**src/rtl/pipe_ctrl.sv**
```systemverilog
// Pipeline hazard controller: per-stage load/hold/flush control, redirect and multi-cycle EX tracking.
// Optional stall watchdog built only when PIPE_CTRL_WDOG_EN is defined.
module pipe_ctrl #(
   parameter int WDOG_LIMIT = 255
) (
   input  logic        clk,
   input  logic        rst,
   input  logic        if_ready,
   input  logic        id_load_use,
   input  logic        ex_redirect,
   input  logic [63:0] ex_target,
   input  logic        ex_multi_start,
   input  logic [5:0]  ex_multi_lat,
   input  logic        mem_busy,
   output logic [1:0]  ctrl_pc,
   output logic [1:0]  ctrl_if_id,
   output logic [1:0]  ctrl_id_ex,
   output logic [1:0]  ctrl_ex_mem,
   output logic [1:0]  ctrl_mem_wb,
   output logic        pc_redirect,
   output logic [63:0] pc_target,
   output logic        wdog_err
);

   // state    | meaning
   // ST_RUN   | no multi-cycle op outstanding (cnt_q == 0)
   // ST_MULTI | multi-cycle op still occupying EX (cnt_q != 0)
   typedef enum logic {
      ST_RUN   = 1'b0,
      ST_MULTI = 1'b1
   } state_e;

   localparam logic [1:0] C_D = 2'b00;
   localparam logic [1:0] C_S = 2'b01;
   localparam logic [1:0] C_F = 2'b10;

   state_e      state_q, state_d;
   logic [5:0]  cnt_q, cnt_d;
   logic        kill_q, kill_d;
   logic        start_acc;
   logic        ex_busy;
   logic        redirect_win;
   logic [1:0]  if_id_raw;

   always_ff @(posedge clk) begin
      if (rst) begin
         state_q <= ST_RUN;
         cnt_q   <= 6'd0;
         kill_q  <= 1'b0;
      end else begin
         state_q <= state_d;
         cnt_q   <= cnt_d;
         kill_q  <= kill_d;
      end
   end

   // A start is only accepted with EX free; lat 0/1 never occupies EX beyond its own cycle.
   always_comb begin
      start_acc = ex_multi_start && (cnt_q == 6'd0) && (ex_multi_lat >= 6'd2);
      ex_busy   = start_acc || (cnt_q != 6'd0);
      cnt_d     = cnt_q;
      state_d   = state_q;
      if (start_acc) begin
         cnt_d = ex_multi_lat - 6'd2;
      end else if (cnt_q != 6'd0) begin
         cnt_d = cnt_q - 6'd1;
      end
      case (state_q)
         ST_RUN:   if (start_acc && (ex_multi_lat >= 6'd3)) state_d = ST_MULTI;
         ST_MULTI: if (cnt_d == 6'd0) state_d = ST_RUN;
         default:  state_d = ST_RUN;
      endcase
   end

   always_comb begin
      ctrl_pc      = C_D;
      if_id_raw    = C_D;
      ctrl_id_ex   = C_D;
      ctrl_ex_mem  = C_D;
      ctrl_mem_wb  = C_D;
      redirect_win = 1'b0;
      if (rst) begin
         ctrl_pc     = C_F;
         if_id_raw   = C_F;
         ctrl_id_ex  = C_F;
         ctrl_ex_mem = C_F;
         ctrl_mem_wb = C_F;
      end else if (mem_busy) begin
         ctrl_pc     = C_S;
         if_id_raw   = C_S;
         ctrl_id_ex  = C_S;
         ctrl_ex_mem = C_S;
         ctrl_mem_wb = C_F;
      end else if (ex_busy) begin
         ctrl_pc     = C_S;
         if_id_raw   = C_S;
         ctrl_id_ex  = C_S;
         ctrl_ex_mem = C_F;
      end else if (ex_redirect) begin
         if_id_raw    = C_F;
         ctrl_id_ex   = C_F;
         redirect_win = 1'b1;
      end else if (id_load_use) begin
         ctrl_pc    = C_S;
         if_id_raw  = C_S;
         ctrl_id_ex = C_F;
      end else if (!if_ready) begin
         ctrl_pc   = C_S;
         if_id_raw = C_F;
      end
      // The wrong-path fetch after a redirect must not enter ID.
      ctrl_if_id = (kill_q && (if_id_raw == C_D)) ? C_F : if_id_raw;
      pc_redirect = redirect_win;
      pc_target   = redirect_win ? ex_target : 64'd0;
      if (redirect_win) begin
         kill_d = 1'b1;
      end else if (ctrl_if_id != C_S) begin
         kill_d = 1'b0;
      end else begin
         kill_d = kill_q;
      end
   end

`ifdef PIPE_CTRL_WDOG_EN
   localparam int         WD_W   = $clog2(WDOG_LIMIT + 1);
   localparam logic [WD_W-1:0] WD_MAX = WD_W'(WDOG_LIMIT);

   logic [WD_W-1:0] wd_q, wd_d;
   logic            err_q, err_d;

   always_ff @(posedge clk) begin
      if (rst) begin
         wd_q  <= '0;
         err_q <= 1'b0;
      end else begin
         wd_q  <= wd_d;
         err_q <= err_d;
      end
   end

   // Count saturates at the limit so the flag cannot be missed by wrap-around.
   always_comb begin
      wd_d = '0;
      if (ctrl_pc == C_S) begin
         wd_d = (wd_q == WD_MAX) ? wd_q : wd_q + WD_W'(1);
      end
      err_d = err_q || (wd_d == WD_MAX);
   end

   assign wdog_err = err_q && !rst;
`else
   // Limit only matters when the watchdog is built; keep it referenced.
   if (WDOG_LIMIT < 0) begin : g_limit_unused
   end

   assign wdog_err = 1'b0;
`endif

endmodule
```
**config.mk**
```make
export PLATFORM = ihp-sg13g2
export DESIGN_NAME = pipe_ctrl
export DESIGN_NICKNAME = d
export VERILOG_FILES = /design/src/rtl/pipe_ctrl.sv
export SDC_FILE = /design/constraint.sdc
export NUM_CORES = 1
export LEC_CHECK = 0
export ABC_AREA = 1
export BUFFER_PORTS_ARGS = -buffer_cell sg13g2_buf_2
export CAP_MARGIN = 20
export CORE_MARGIN = 24
export CORE_UTILIZATION = 30
export DETAILED_ROUTE_END_ITERATION = 8
export PLACE_DENSITY = 0.75
export SYNTH_ARGS = -nofsm -noshare
export SYNTH_HDL_FRONTEND = slang
export SYNTH_SLANG_ARGS = --single-unit
```
**constraint.sdc**
```tcl
create_clock -name clk -period 1.4 [get_ports clk]
set_clock_uncertainty 0.1 [all_clocks]
set_input_delay 0 -clock clk [delete_from_list [all_inputs] [get_ports clk]]
set_output_delay 0 -clock clk [all_outputs]
set_load 0.05 [all_outputs]
```
# ---- Word-level counts from Yosys, hierarchy flattened
# Cells that the tools add are included.
dict set report classes {
  eq_ne 1
  magnitude_cmp 1
  n_addsub 2
  reduce_logical 9
  muxes 32
}
# op n
set op_table {}
lappend op_table {{$mux 64} 1}
lappend op_table {{$mux 2} 18}
lappend op_table {{$mux 6} 2}
lappend op_table {{$mux 1} 11}
lappend op_table {{$ge 6x2->1 const B} 1}
lappend op_table {{$logic_not 6->1} 1}
lappend op_table {{$reduce_bool 6->1} 1}
lappend op_table {{$sub 6x1->6 const B} 1}
lappend op_table {{$sub 6x2->6 const B} 1}
lappend op_table {{$reduce_bool 2->1} 2}
lappend op_table {{$logic_and 1x1->1} 3}
lappend op_table {{$logic_not 2->1} 1}
lappend op_table {{$ne 2x1->1 const B} 1}
lappend op_table {{$logic_or 1x1->1} 1}
dict set report word_totals {
  ff_bits 7
  word_cells 47
  output_inout_bits 76
  input_bits 77
}

# ---- Longest topological paths before layout
# Gate-level depths: netlist of the first run.
dict set report depth {
  depth_word 13
  ltp_mapped 8
  ltp_nobuf 7
}

# ---- Worst setup path before layout of the first run
# No wires, ideal clock.
dict set report synth_path {
  kind {reg-to-output}
  start {reg cnt_q[0]}
  end {out ctrl_id_ex[1]}
  setup_slack_ns -0.226
  required_ns 1.300
  stages_incl_launch_ff 8
  path_buffers 0
  arrival_ns 1.526
  cell_sequence {dfrbpq_1 > nor2_2 > nand3_1 > nor3_2 > nand2_2 > nand2_1 > nand2_1 > a21oi_1}
}
dict set report synth_via {
  elab_chain_cells 7
  word_cells_on_any_way 8
  classes_between {mux (3); reduce/logical (5)}
}
# element line
set synth_lines {}
lappend synth_lines {{start: declaration} 38} ;# logic [5:0] cnt_q, cnt_d;
lappend synth_lines {{start signal: assignment} 52} ;# cnt_q <= cnt_d;
lappend synth_lines {{$logic_not 6->1} 59} ;# start_acc = ex_multi_start && (cnt_q == 6'd0) && (ex_multi_lat >= 6'd2);
lappend synth_lines {{$logic_and 1x1->1 (2 in a row)} 59}
lappend synth_lines {{$logic_or 1x1->1 *} 60} ;# ex_busy = start_acc || (cnt_q != 6'd0);
lappend synth_lines {{$mux 2 *} 94} ;# end else if (ex_busy) begin
lappend synth_lines {{$mux 2 *} 88} ;# end else if (mem_busy) begin
lappend synth_lines {{$mux 2 *} 82} ;# if (rst) begin
lappend synth_lines {{end: declaration} 17} ;# output logic [1:0] ctrl_id_ex,
# Every way passes the cells marked *; elsewhere a longest branch is shown, timed or not.

# ---- Worst setup path in the final report of the first run
dict set report layout_path {
  start {reg cnt_q[0]}
  end {out pc_target[22]}
}
dict set report layout_via {
  elab_chain_cells 8
  word_cells_on_any_way 9
  classes_between {mux (4); reduce/logical (5)}
}
# element line
set layout_lines {}
lappend layout_lines {{$logic_not 6->1} 59}
lappend layout_lines {{$logic_and 1x1->1 (2 in a row)} 59}
lappend layout_lines {{$logic_or 1x1->1 *} 60}
lappend layout_lines {{$mux 1 *} 94}
lappend layout_lines {{$mux 1 *} 88}
lappend layout_lines {{$mux 1 *} 82}
lappend layout_lines {{$mux 64 *} 114} ;# pc_target = redirect_win ? ex_target : 64'd0;
lappend layout_lines {{end: declaration} 21} ;# output logic [63:0] pc_target,
# Marks and branches as above.

==> metrics.txt, run 1 <==
Logic pwr share=0.605; Main synth FF type=dfrbpq_1; YS warnings=1; max_slew headroom=0.925; Metal3 Wirelength=about 3700 um; # DRC=0; status=finished, violations left; Worst EP required=between 1 and 1.5 ns; CTS tree=built; Max Cap Viol=0; Final Hold Fails=0; CP max-delay cell=dfrbpq_2; final-report setup violation count=66; HP Class=in2reg; clock sinks=7; CTS clk-pin slew, worst paths=around 0.040 ns; initial antenna violation count=0; Finished Layout Cells=between 300 and 400; Sw Ratio=0.382; Antenna Violating Nets Remaining=0; vias in the first global route=1523; Distinct cells, synth=22; number of buffers created by CTS=3; Place WS=between 0.02 and 0.03 ns; worst slew pin tran=approximately 0.19 ns; port bufs=150; Die H=~120 um; Final GP Congestion=0.621; initial core utilization=0.329; GRT Total Usage=0.0838; Vias/cell=about 5.5; I/O pins=roughly 150; critical path cell sequence=nor2_2 > nand3_1 > nor3_2 > nand2_2 > nor3_2 > buf_8 > buf_8 > and2_1 > buf_8; Metal2 Routed Length=7400 um; final hold slack=0.0213 ns; Well Taps=0; antenna diode count=0; Mapped Cells=149; Reg power frac=0.294; Worst path top cell family by delay=simple AND/OR/NAND/NOR gates; reg2reg setup slack=~0.090 ns; synthesis-stage register bit count=7; deepest clock path buffer count=2; max-fanout violation count=0; First DRT Iteration DRCs=between 150 and 200; die area=between 0.01 and 0.015 mm2; Syn Std Cell Area=around 0.0017 mm2; Rows=18; DP Cell Count=approximately 310; core area=around 0.005 mm2; RSZ-0062 raised after global routing=yes; pwr dens=~300 mW/mm2; CP Launch Type=flip-flop; WP data arrival=between 1 and 1.5 ns; Final min period=roughly 1.6 ns; Avg Inst Size Synth=roughly 11 um2; final setup margin=-0.162 ns; CP Capture Type=output pin; first-pass GRT wire length=about 13000 um; Post-layout nets=a little over 400; share of cells above drive strength 1=0.562; GRT overflow=0; kind of critical path=reg2out; Max Clk Rate=640 MHz; Crit path buffers/inverters=3; violations in the final reports=setup timing; Leak=between 100 and 150 nW; critical path's largest stage delay=~0.20 ns; largest net degree at the start of global routing=9; H-tree depth=1; Avg WL per Cell=about 38 um; Metal4 wire len=about 1500 um; worst skew pair latency=around 0.17 ns; max-slew violations=0; cell mode on critical path=buf_8; Psw=approximately 500 uW; Chip Width=roughly 120 um; peak fanout along the critical path=8; Clock power frac=0.100; final critical-path share of the clock period=1.12; internal power=just over 800 uW; Seq/Total Area, Yosys=0.207; First-pass DRT Iterations=4; Area Overhead vs Synth=169%; Total Wirelength=12600 um; via count=about 1800; fillcell total=144; maximum vdd drop=roughly 0.0051 V; clk root buf=buf_4; DPL Wire Length=between 8000 and 9000 um
==> registers in the layout (all words and copies together) (netlist names) <==
signal and count:
kill_q 1, cnt_q 6
==> kinds of logic after synthesis <==
| family | count (synthesis) | synth area share |
|---|---|---|
| xor gates and xnor gates | 5 | 0.0439 |
| and+or+nand+nor | 103 | 0.560 |
| other | 2 | 0.00877 |
| DFF | 7 | 0.207 |
| buffers and inverters | 23 | 0.130 |
| AOI/OAI and AO/OA | 9 | 0.0493 |
==> power by group through the flow <==
stage	logic [mW]	clock network [mW]	registers, mW
floorplan	0.373	0	0.379
global placement	0.562	0	0.385
detailed placement	0.567	0	0.385
CTS	0.602	0.131	0.382
global route	0.849	0.146	0.397
finish	0.803	0.133	0.391
==> cell type report <==
type | instances | area (um2) | area share
multi-input combinational | 117 | 1110 | 0.249
inverter | 13 | 70.8 | 0.0159
timing repair buffer | 181 | 2810 | 0.631
tie | 9 | 65.3 | 0.0147
sequential | 7 | 347 | 0.0780
clock inverter | 1 | 5.44 | 0.00122
clock buffer | 3 | 43.5 | 0.00980
==> stage by stage <==
step            util  cell area [um2]  TNS (ns)  total power, mW
2_1_floorplan      -             1720         0            0.752
3_3_place_gp   0.610             3070         0            0.947
3_5_place_dp   0.610             3070         0            0.951
4_1_cts        0.694             3490    -0.513             1.12
5_1_grt        0.884             4450    -15.27             1.39
6_report       0.884             4450     -8.27             1.33
==> worst min-delay path, cell delays in order <==
cell and delay (ns):
buf_2 0.06, xnor2_1 0.07, nor2_1 0.07, nor3_1 0.05
==> cells in the final DEF (no fill, tap or decap), drive strengths merged <==
cell         instances
nand3                9
nor3                 6
nand4                1
dfrbpq               7
xor2                 1
tiehi                7
nor2                 9
dlygate4sd3          3
o21ai                3
nand2                8
tielo                2
buf                181
a21oi                6
inv                 14
nand2b               3
xnor2                4
nor2b                3
and2                64
==> timing repair <==
action / CTS / global route
endpoints found under the setup margin: 63 / 69
hold buffers: 3 / 0
endpoints found under the hold margin: 2 / 0
setup buffers: 4 / 9
pin swaps: 0 / 19
gates resized for setup: 56 / 118
==> routing by layer <==
metal,vias up,share of wire,global-route usage
Metal1,815,-,-
Metal4,0,0.12,0
Metal3,110,0.30,0.111
Metal2,882,0.59,0.240
Metal5,-,0,0
==> synth_stat cells, types with 2 or more instances <==
master / number / area, um2
nor2b_1: 3 / 27.2
nor3_2: 2 / 32.7
nand2b_1: 3 / 27.2
nand3_1: 9 / 81.6
buf_1: 5 / 36.3
buf_8: 4 / 94.3
o21ai_1: 3 / 27.2
and2_1: 64 / 581
a21oi_1: 6 / 54.4
inv_1: 13 / 70.8
xnor2_1: 4 / 58.1
dfrbpq_1: 7 / 343
nor2_1: 8 / 58.1
nor3_1: 4 / 36.3
nand2_1: 7 / 50.8
==> final timing paths <==
check,from,cells after the start,end
max,cnt_q[0],9,pc_target[22]
min,ex_multi_lat[2],4,cnt_q[2]
max reg2reg,cnt_q[0],10,cnt_q[4]
min reg2reg,cnt_q[5],2,cnt_q[5]
No activity file was read; power rests on OpenSTA's default activity.
==> run 2, diff against run 1 <==
--- a/config.mk
+++ b/config.mk
@@ -11,7 +11,7 @@
 export CORE_MARGIN = 24
 export CORE_UTILIZATION = 30
 export DETAILED_ROUTE_END_ITERATION = 8
-export PLACE_DENSITY = 0.75
+export PLACE_DENSITY = 0.78
 export SYNTH_ARGS = -nofsm -noshare
 export SYNTH_HDL_FRONTEND = slang
 export SYNTH_SLANG_ARGS = --single-unit
==> constraint.sdc (replaced) <==
create_clock -name clk -period 1.41 [get_ports clk]
set_clock_uncertainty 0.1 [all_clocks]
set_input_delay 0 -clock clk [delete_from_list [all_inputs] [get_ports clk]]
set_output_delay 0 -clock clk [all_outputs]
set_load 0.05 [all_outputs]
==> metrics.txt, run 2 (synthesized netlist as in run 1, its figures left out) <==
clk root buf=buf_4; Finished Layout Cells=approximately 330; Sw Ratio=0.397; highest routed layer=Metal4; core area=slightly above 0.005 mm2; RSZ-0062 raised after global routing=yes; internal power=just over 800 uW; max FFs per register=6; final hold slack=around 0.0064 ns; Reg power frac=0.288; I/O pins=between 150 and 200; hold path start=ex_multi_lat[1]; Total Wirelength=around 12000 um; Antenna Violating Nets Remaining=0; Rows=18; Chip Width=122 um; Clock power frac=0.108; first-pass GRT wire length=between 10000 and 15000 um; status=finished, violations left; via count=about 1700; CTS tree=built; FF+latch area=348 um2; First DRT Iteration DRCs=between 100 and 150; final setup margin=-0.182 ns; H-tree depth=1; Final min period=between 1.5 and 2 ns; fillcell total=roughly 140; setup TNS=-8.40 ns; final critical-path share of the clock period=1.13; port bufs=150; violations in the final reports=setup timing; Metal4 wire len=between 500 and 600 um; Die H=122 um; Metal2 Routed Length=7470 um; Vias/cell=between 5 and 6; DPL Wire Length=about 7700 um; worst skew pair latency=approximately 0.17 ns; deepest clock path buffer count=2; die area=approximately 0.015 mm2; largest net degree at the start of global routing=9; register with the most flip-flops=cnt_q; Worst EP required=1.31 ns; Final Hold Fails=0; reg2reg start=cnt_q[0]; Logic pwr share=0.604; Avg WL per Cell=around 36 um; final-report setup violation count=70; peak fanout along the critical path=7; # DRC=0; pwr dens=a little over 300 mW/mm2; DP Cell Count=~310; maximum vdd drop=0.00310 V; kind of critical path=reg2out; Well Taps=0; most common cell after layout, fill and taps aside=buf_2; Critical Path Source=cnt_q[0]; WP data arrival=about 1.5 ns; Area Overhead vs Synth=168%; Final GP Congestion=0.606; Psw=between 500 and 600 uW; Leak=between 100 and 150 nW; Metal3 Wirelength=roughly 4000 um; GRT Total Usage=0.0855; CTS clk-pin slew, worst paths=about 0.040 ns; most frequent cells in the layout=90 x buf_2, 72 x buf_8, 56 x and2_1; initial core utilization=0.329; Top Registers=cnt_q x6, kill_q x1; CP Capture Type=output pin; max-slew violations=0; Post-layout nets=410; GRT overflow=0; CP Launch Type=flip-flop; initial antenna violation count=0; vias in the first global route=between 1500 and 2000; post-route cell area=0.00443 mm2; HP Class=in2reg; worst slew pin tran=roughly 0.2 ns; number of buffers created by CTS=3; max-fanout violation count=0; Max Clk Rate=roughly 630 MHz; Max Cap Viol=0; placed cell areas=a little over 0.003 mm2; antenna diode count=0; First-pass DRT Iterations=4; share of cells above drive strength 1=0.566; max_slew headroom=0.918; clock sinks=7; footprint of the multi-input gates=0.00112 mm2
## run 2: final timing paths
| check | end | slack [ns] | depth (start not counted) |
|---|---|---|---|
| worst min register to register | kill_q | 0.21 | 2 |
| worst max register to register | cnt_q[4] | -0.01 | 11 |
| worst min-delay path | cnt_q[1] | 0.006 | 4 |
| worst max-delay path | pc_target[20] | -0.18 | 9 |
## run 2: routing by layer
metal   global-route usage  vias to the layer above
Metal1                   -                      818
Metal2               0.247                      855
Metal4                   0                        0
Metal3               0.111                       74
Metal5                   0                        -
## run 2: stage by stage
stage,setup slack (ns),power [mW],utilization
2_1_floorplan,0.0568,0.747,-
3_3_place_gp,0.0764,0.942,0.609
3_5_place_dp,0.0188,0.949,0.609
4_1_cts,-0.0453,1.22,0.759
5_1_grt,-0.254,1.39,0.880
6_report,-0.182,1.34,0.880
## run 2: worst max-delay path, cell delays in order, from the launching register on
cell	delay, ns
dfrbpq_2	0.20
nor2_2	0.08
nand3_1	0.16
nor3_2	0.15
nand2_2	0.07
nor3_2	0.17
buf_2	0.17
buf_8	0.10
and2_1	0.12
buf_8	0.11
## run 2: timing repair
item,CTS,global route
resized for setup,90,85
setup buffers,16,3
endpoints found under the setup margin,47,72
pin swaps,1,15
hold endpoints to repair,2,0
hold buffers,3,0
## run 2: cell type report
class,count,share of cell area
Timing Repair Buffer,182,0.627
Multi-Input combinational cell,117,0.252
Sequential cell,7,0.0787
Inverter,13,0.0160
Tie cell,9,0.0148
Clock buffer,3,0.00984
Clock inverter,1,0.00123
## run 2: power groups by stage
stage               registers [mW]  logic [mW]  clock network, mW
floorplan                    0.377       0.370                  0
global route                 0.389       0.849              0.157
detailed placement           0.380       0.569                  0
global placement             0.378       0.564                  0
CTS                          0.377       0.708              0.136
finish                       0.385       0.806              0.144
==> run 3, diff against run 2 <==
--- a/config.mk
+++ b/config.mk
@@ -8,6 +8,7 @@
 export ABC_AREA = 1
 export BUFFER_PORTS_ARGS = -buffer_cell sg13g2_buf_2
 export CAP_MARGIN = 20
+export CORE_ASPECT_RATIO = 1.1
 export CORE_MARGIN = 24
 export CORE_UTILIZATION = 30
 export DETAILED_ROUTE_END_ITERATION = 8
==> metrics.txt, run 3 (synthesized netlist as in run 1, its figures left out) <==
status=finished, violations left; violations in the final reports=setup timing; max-slew violations=0; Crit path buffers/inverters=4; most common cell after layout, fill and taps aside=buf_2; final-report setup violation count=70; number of buffers created by CTS=3; Antenna Violating Nets Remaining=0; Well Taps=0; Final min period=around 1.6 ns; Metal4 wire len=~1300 um; Logic pwr share=0.604; DPL Wire Length=about 8100 um; post-route cell area=around 0.0046 mm2; internal power=808 uW; Sw Ratio=0.407; share of cells above drive strength 1=0.591; clock sinks=7; # DRC=0; Clock power frac=0.109; maximum vdd drop=roughly 0.0028 V; CP Capture Type=output pin; Die H=around 130 um; clk root buf=buf_4; Chip Width=119 um; Worst path top cell family by delay=simple AND/OR/NAND/NOR gates; deepest clock path buffer count=2; reg2reg setup slack=roughly 0.15 ns; Area Overhead vs Synth=179%; highest routed layer=Metal4; Final Hold Fails=0; CTS clk-pin slew, worst paths=roughly 0.040 ns; core area=roughly 0.0051 mm2; max-fanout violation count=0; worst slew pin tran=~0.17 ns; CP Launch Type=flip-flop; Max Clk Rate=approximately 620 MHz; Reg power frac=0.287; antenna diode count=0; critical path's largest stage delay=around 0.21 ns; via count=1947; Total Wirelength=about 14000 um; Place WS=-0.000163 ns; setup TNS=-9.37 ns; Max Cap Viol=0; vias in the first global route=1594; First DRT Iteration DRCs=approximately 280; initial core utilization=0.327; Vias/cell=around 5.9; Rows=19; CP max-delay cell=dfrbpq_2; CTS tree=built; Metal3 Wirelength=4750 um; Psw=554 uW; kind of critical path=reg2out; Leak=about 120 nW; Post-layout nets=406; RSZ-0062 raised after global routing=yes; I/O pins=153; cell mode on critical path=buf_8; max_slew headroom=0.933; peak fanout along the critical path=5; critical path cell sequence=nor2_2 > nand3_1 > nor3_2 > nand2_2 > nor3_2 > buf_8 > buf_8 > buf_2 > and2_1 > buf_8; max FFs per register=6; Final GP Congestion=slightly above 0.6; register with the most flip-flops=cnt_q; most frequent cells in the layout=84 x buf_2, 71 x buf_8, 47 x and2_1; First-pass DRT Iterations=4; GRT overflow=0; Top Registers=cnt_q x6, kill_q x1; first-pass GRT wire length=roughly 14000 um; H-tree depth=1; Avg WL per Cell=between 40 and 50 um; HP Class=in2reg; final setup margin=-0.197 ns; die area=between 0.01 and 0.015 mm2; worst skew pair latency=around 0.17 ns; largest net degree at the start of global routing=9; initial antenna violation count=0; Worst EP required=between 1 and 1.5 ns; port bufs=150; pwr dens=roughly 300 mW/mm2; Metal2 Routed Length=7840 um; final critical-path share of the clock period=1.14; placed cell areas=0.00304 mm2; WP data arrival=approximately 1.5 ns; GRT Total Usage=0.0917
[run 3: cell count changes in the layout (fill, tap and decap cells not counted), sizes merged]
cell,before,now
buf,182,177
dlygate4sd3,3,4
[run 3: power by group through the flow]
stage               clock network [mW]  registers (mW)  logic (mW)
floorplan                            0           0.377       0.370
CTS                              0.134           0.382       0.639
global route                     0.158           0.393       0.860
finish                           0.148           0.391       0.823
detailed placement                   0           0.383       0.558
global placement                     0           0.381       0.552
[run 3: layer usage]
layer,up-vias,track usage
Metal5,-,0
Metal4,0,0.00470
Metal3,154,0.122
Metal2,987,0.257
Metal1,806,-
[run 3: through the flow]
stage,hold WS [ns],std cells,utilization,power [mW]
2_1_floorplan,-0.0413,156,-,0.747
3_3_place_gp,0.0734,311,0.600,0.933
3_5_place_dp,0.0833,311,0.600,0.941
4_1_cts,0.00121,326,0.763,1.16
5_1_grt,0.0428,328,0.911,1.41
6_report,0.0284,328,0.911,1.36
[run 3: worst reg2reg max path, stage by stage, from the launching register on]
cell      delay (ns)
dfrbpq_2        0.21
nor2_2          0.08
nand3_1         0.16
nor3_2          0.15
buf_1           0.14
nand2_1         0.14
nor2_1          0.11
nor3_1          0.06
[run 3: final cells by class]
type	instances	area, um2
multi-input combinational	117	1120
clock inverter	1	5.44
tie	9	65.3
inverter	13	70.8
timing repair buffer	178	2960
sequential	7	347
clock buffer	3	43.5
fill	120	452
[run 3: what timing repair did]
action                                  in CTS  in global routing
gates cloned                                 0                  0
pin swaps                                    2                 12
hold endpoints to repair                     3                  0
setup buffers                                7                  3
hold buffers                                 4                  0
endpoints found under the setup margin      60                 68
gates resized for setup                    104                 89
[run 3: path summary, 6_finish.rpt]
kind / start / to / cells past startpoint
setup / recovery: cnt_q[0] / pc_target[4] / 10
hold / removal: ex_multi_lat[1] / cnt_q[2] / 4
setup reg to reg: cnt_q[0] / cnt_q[3] / 7
hold reg to reg: kill_q / kill_q / 2
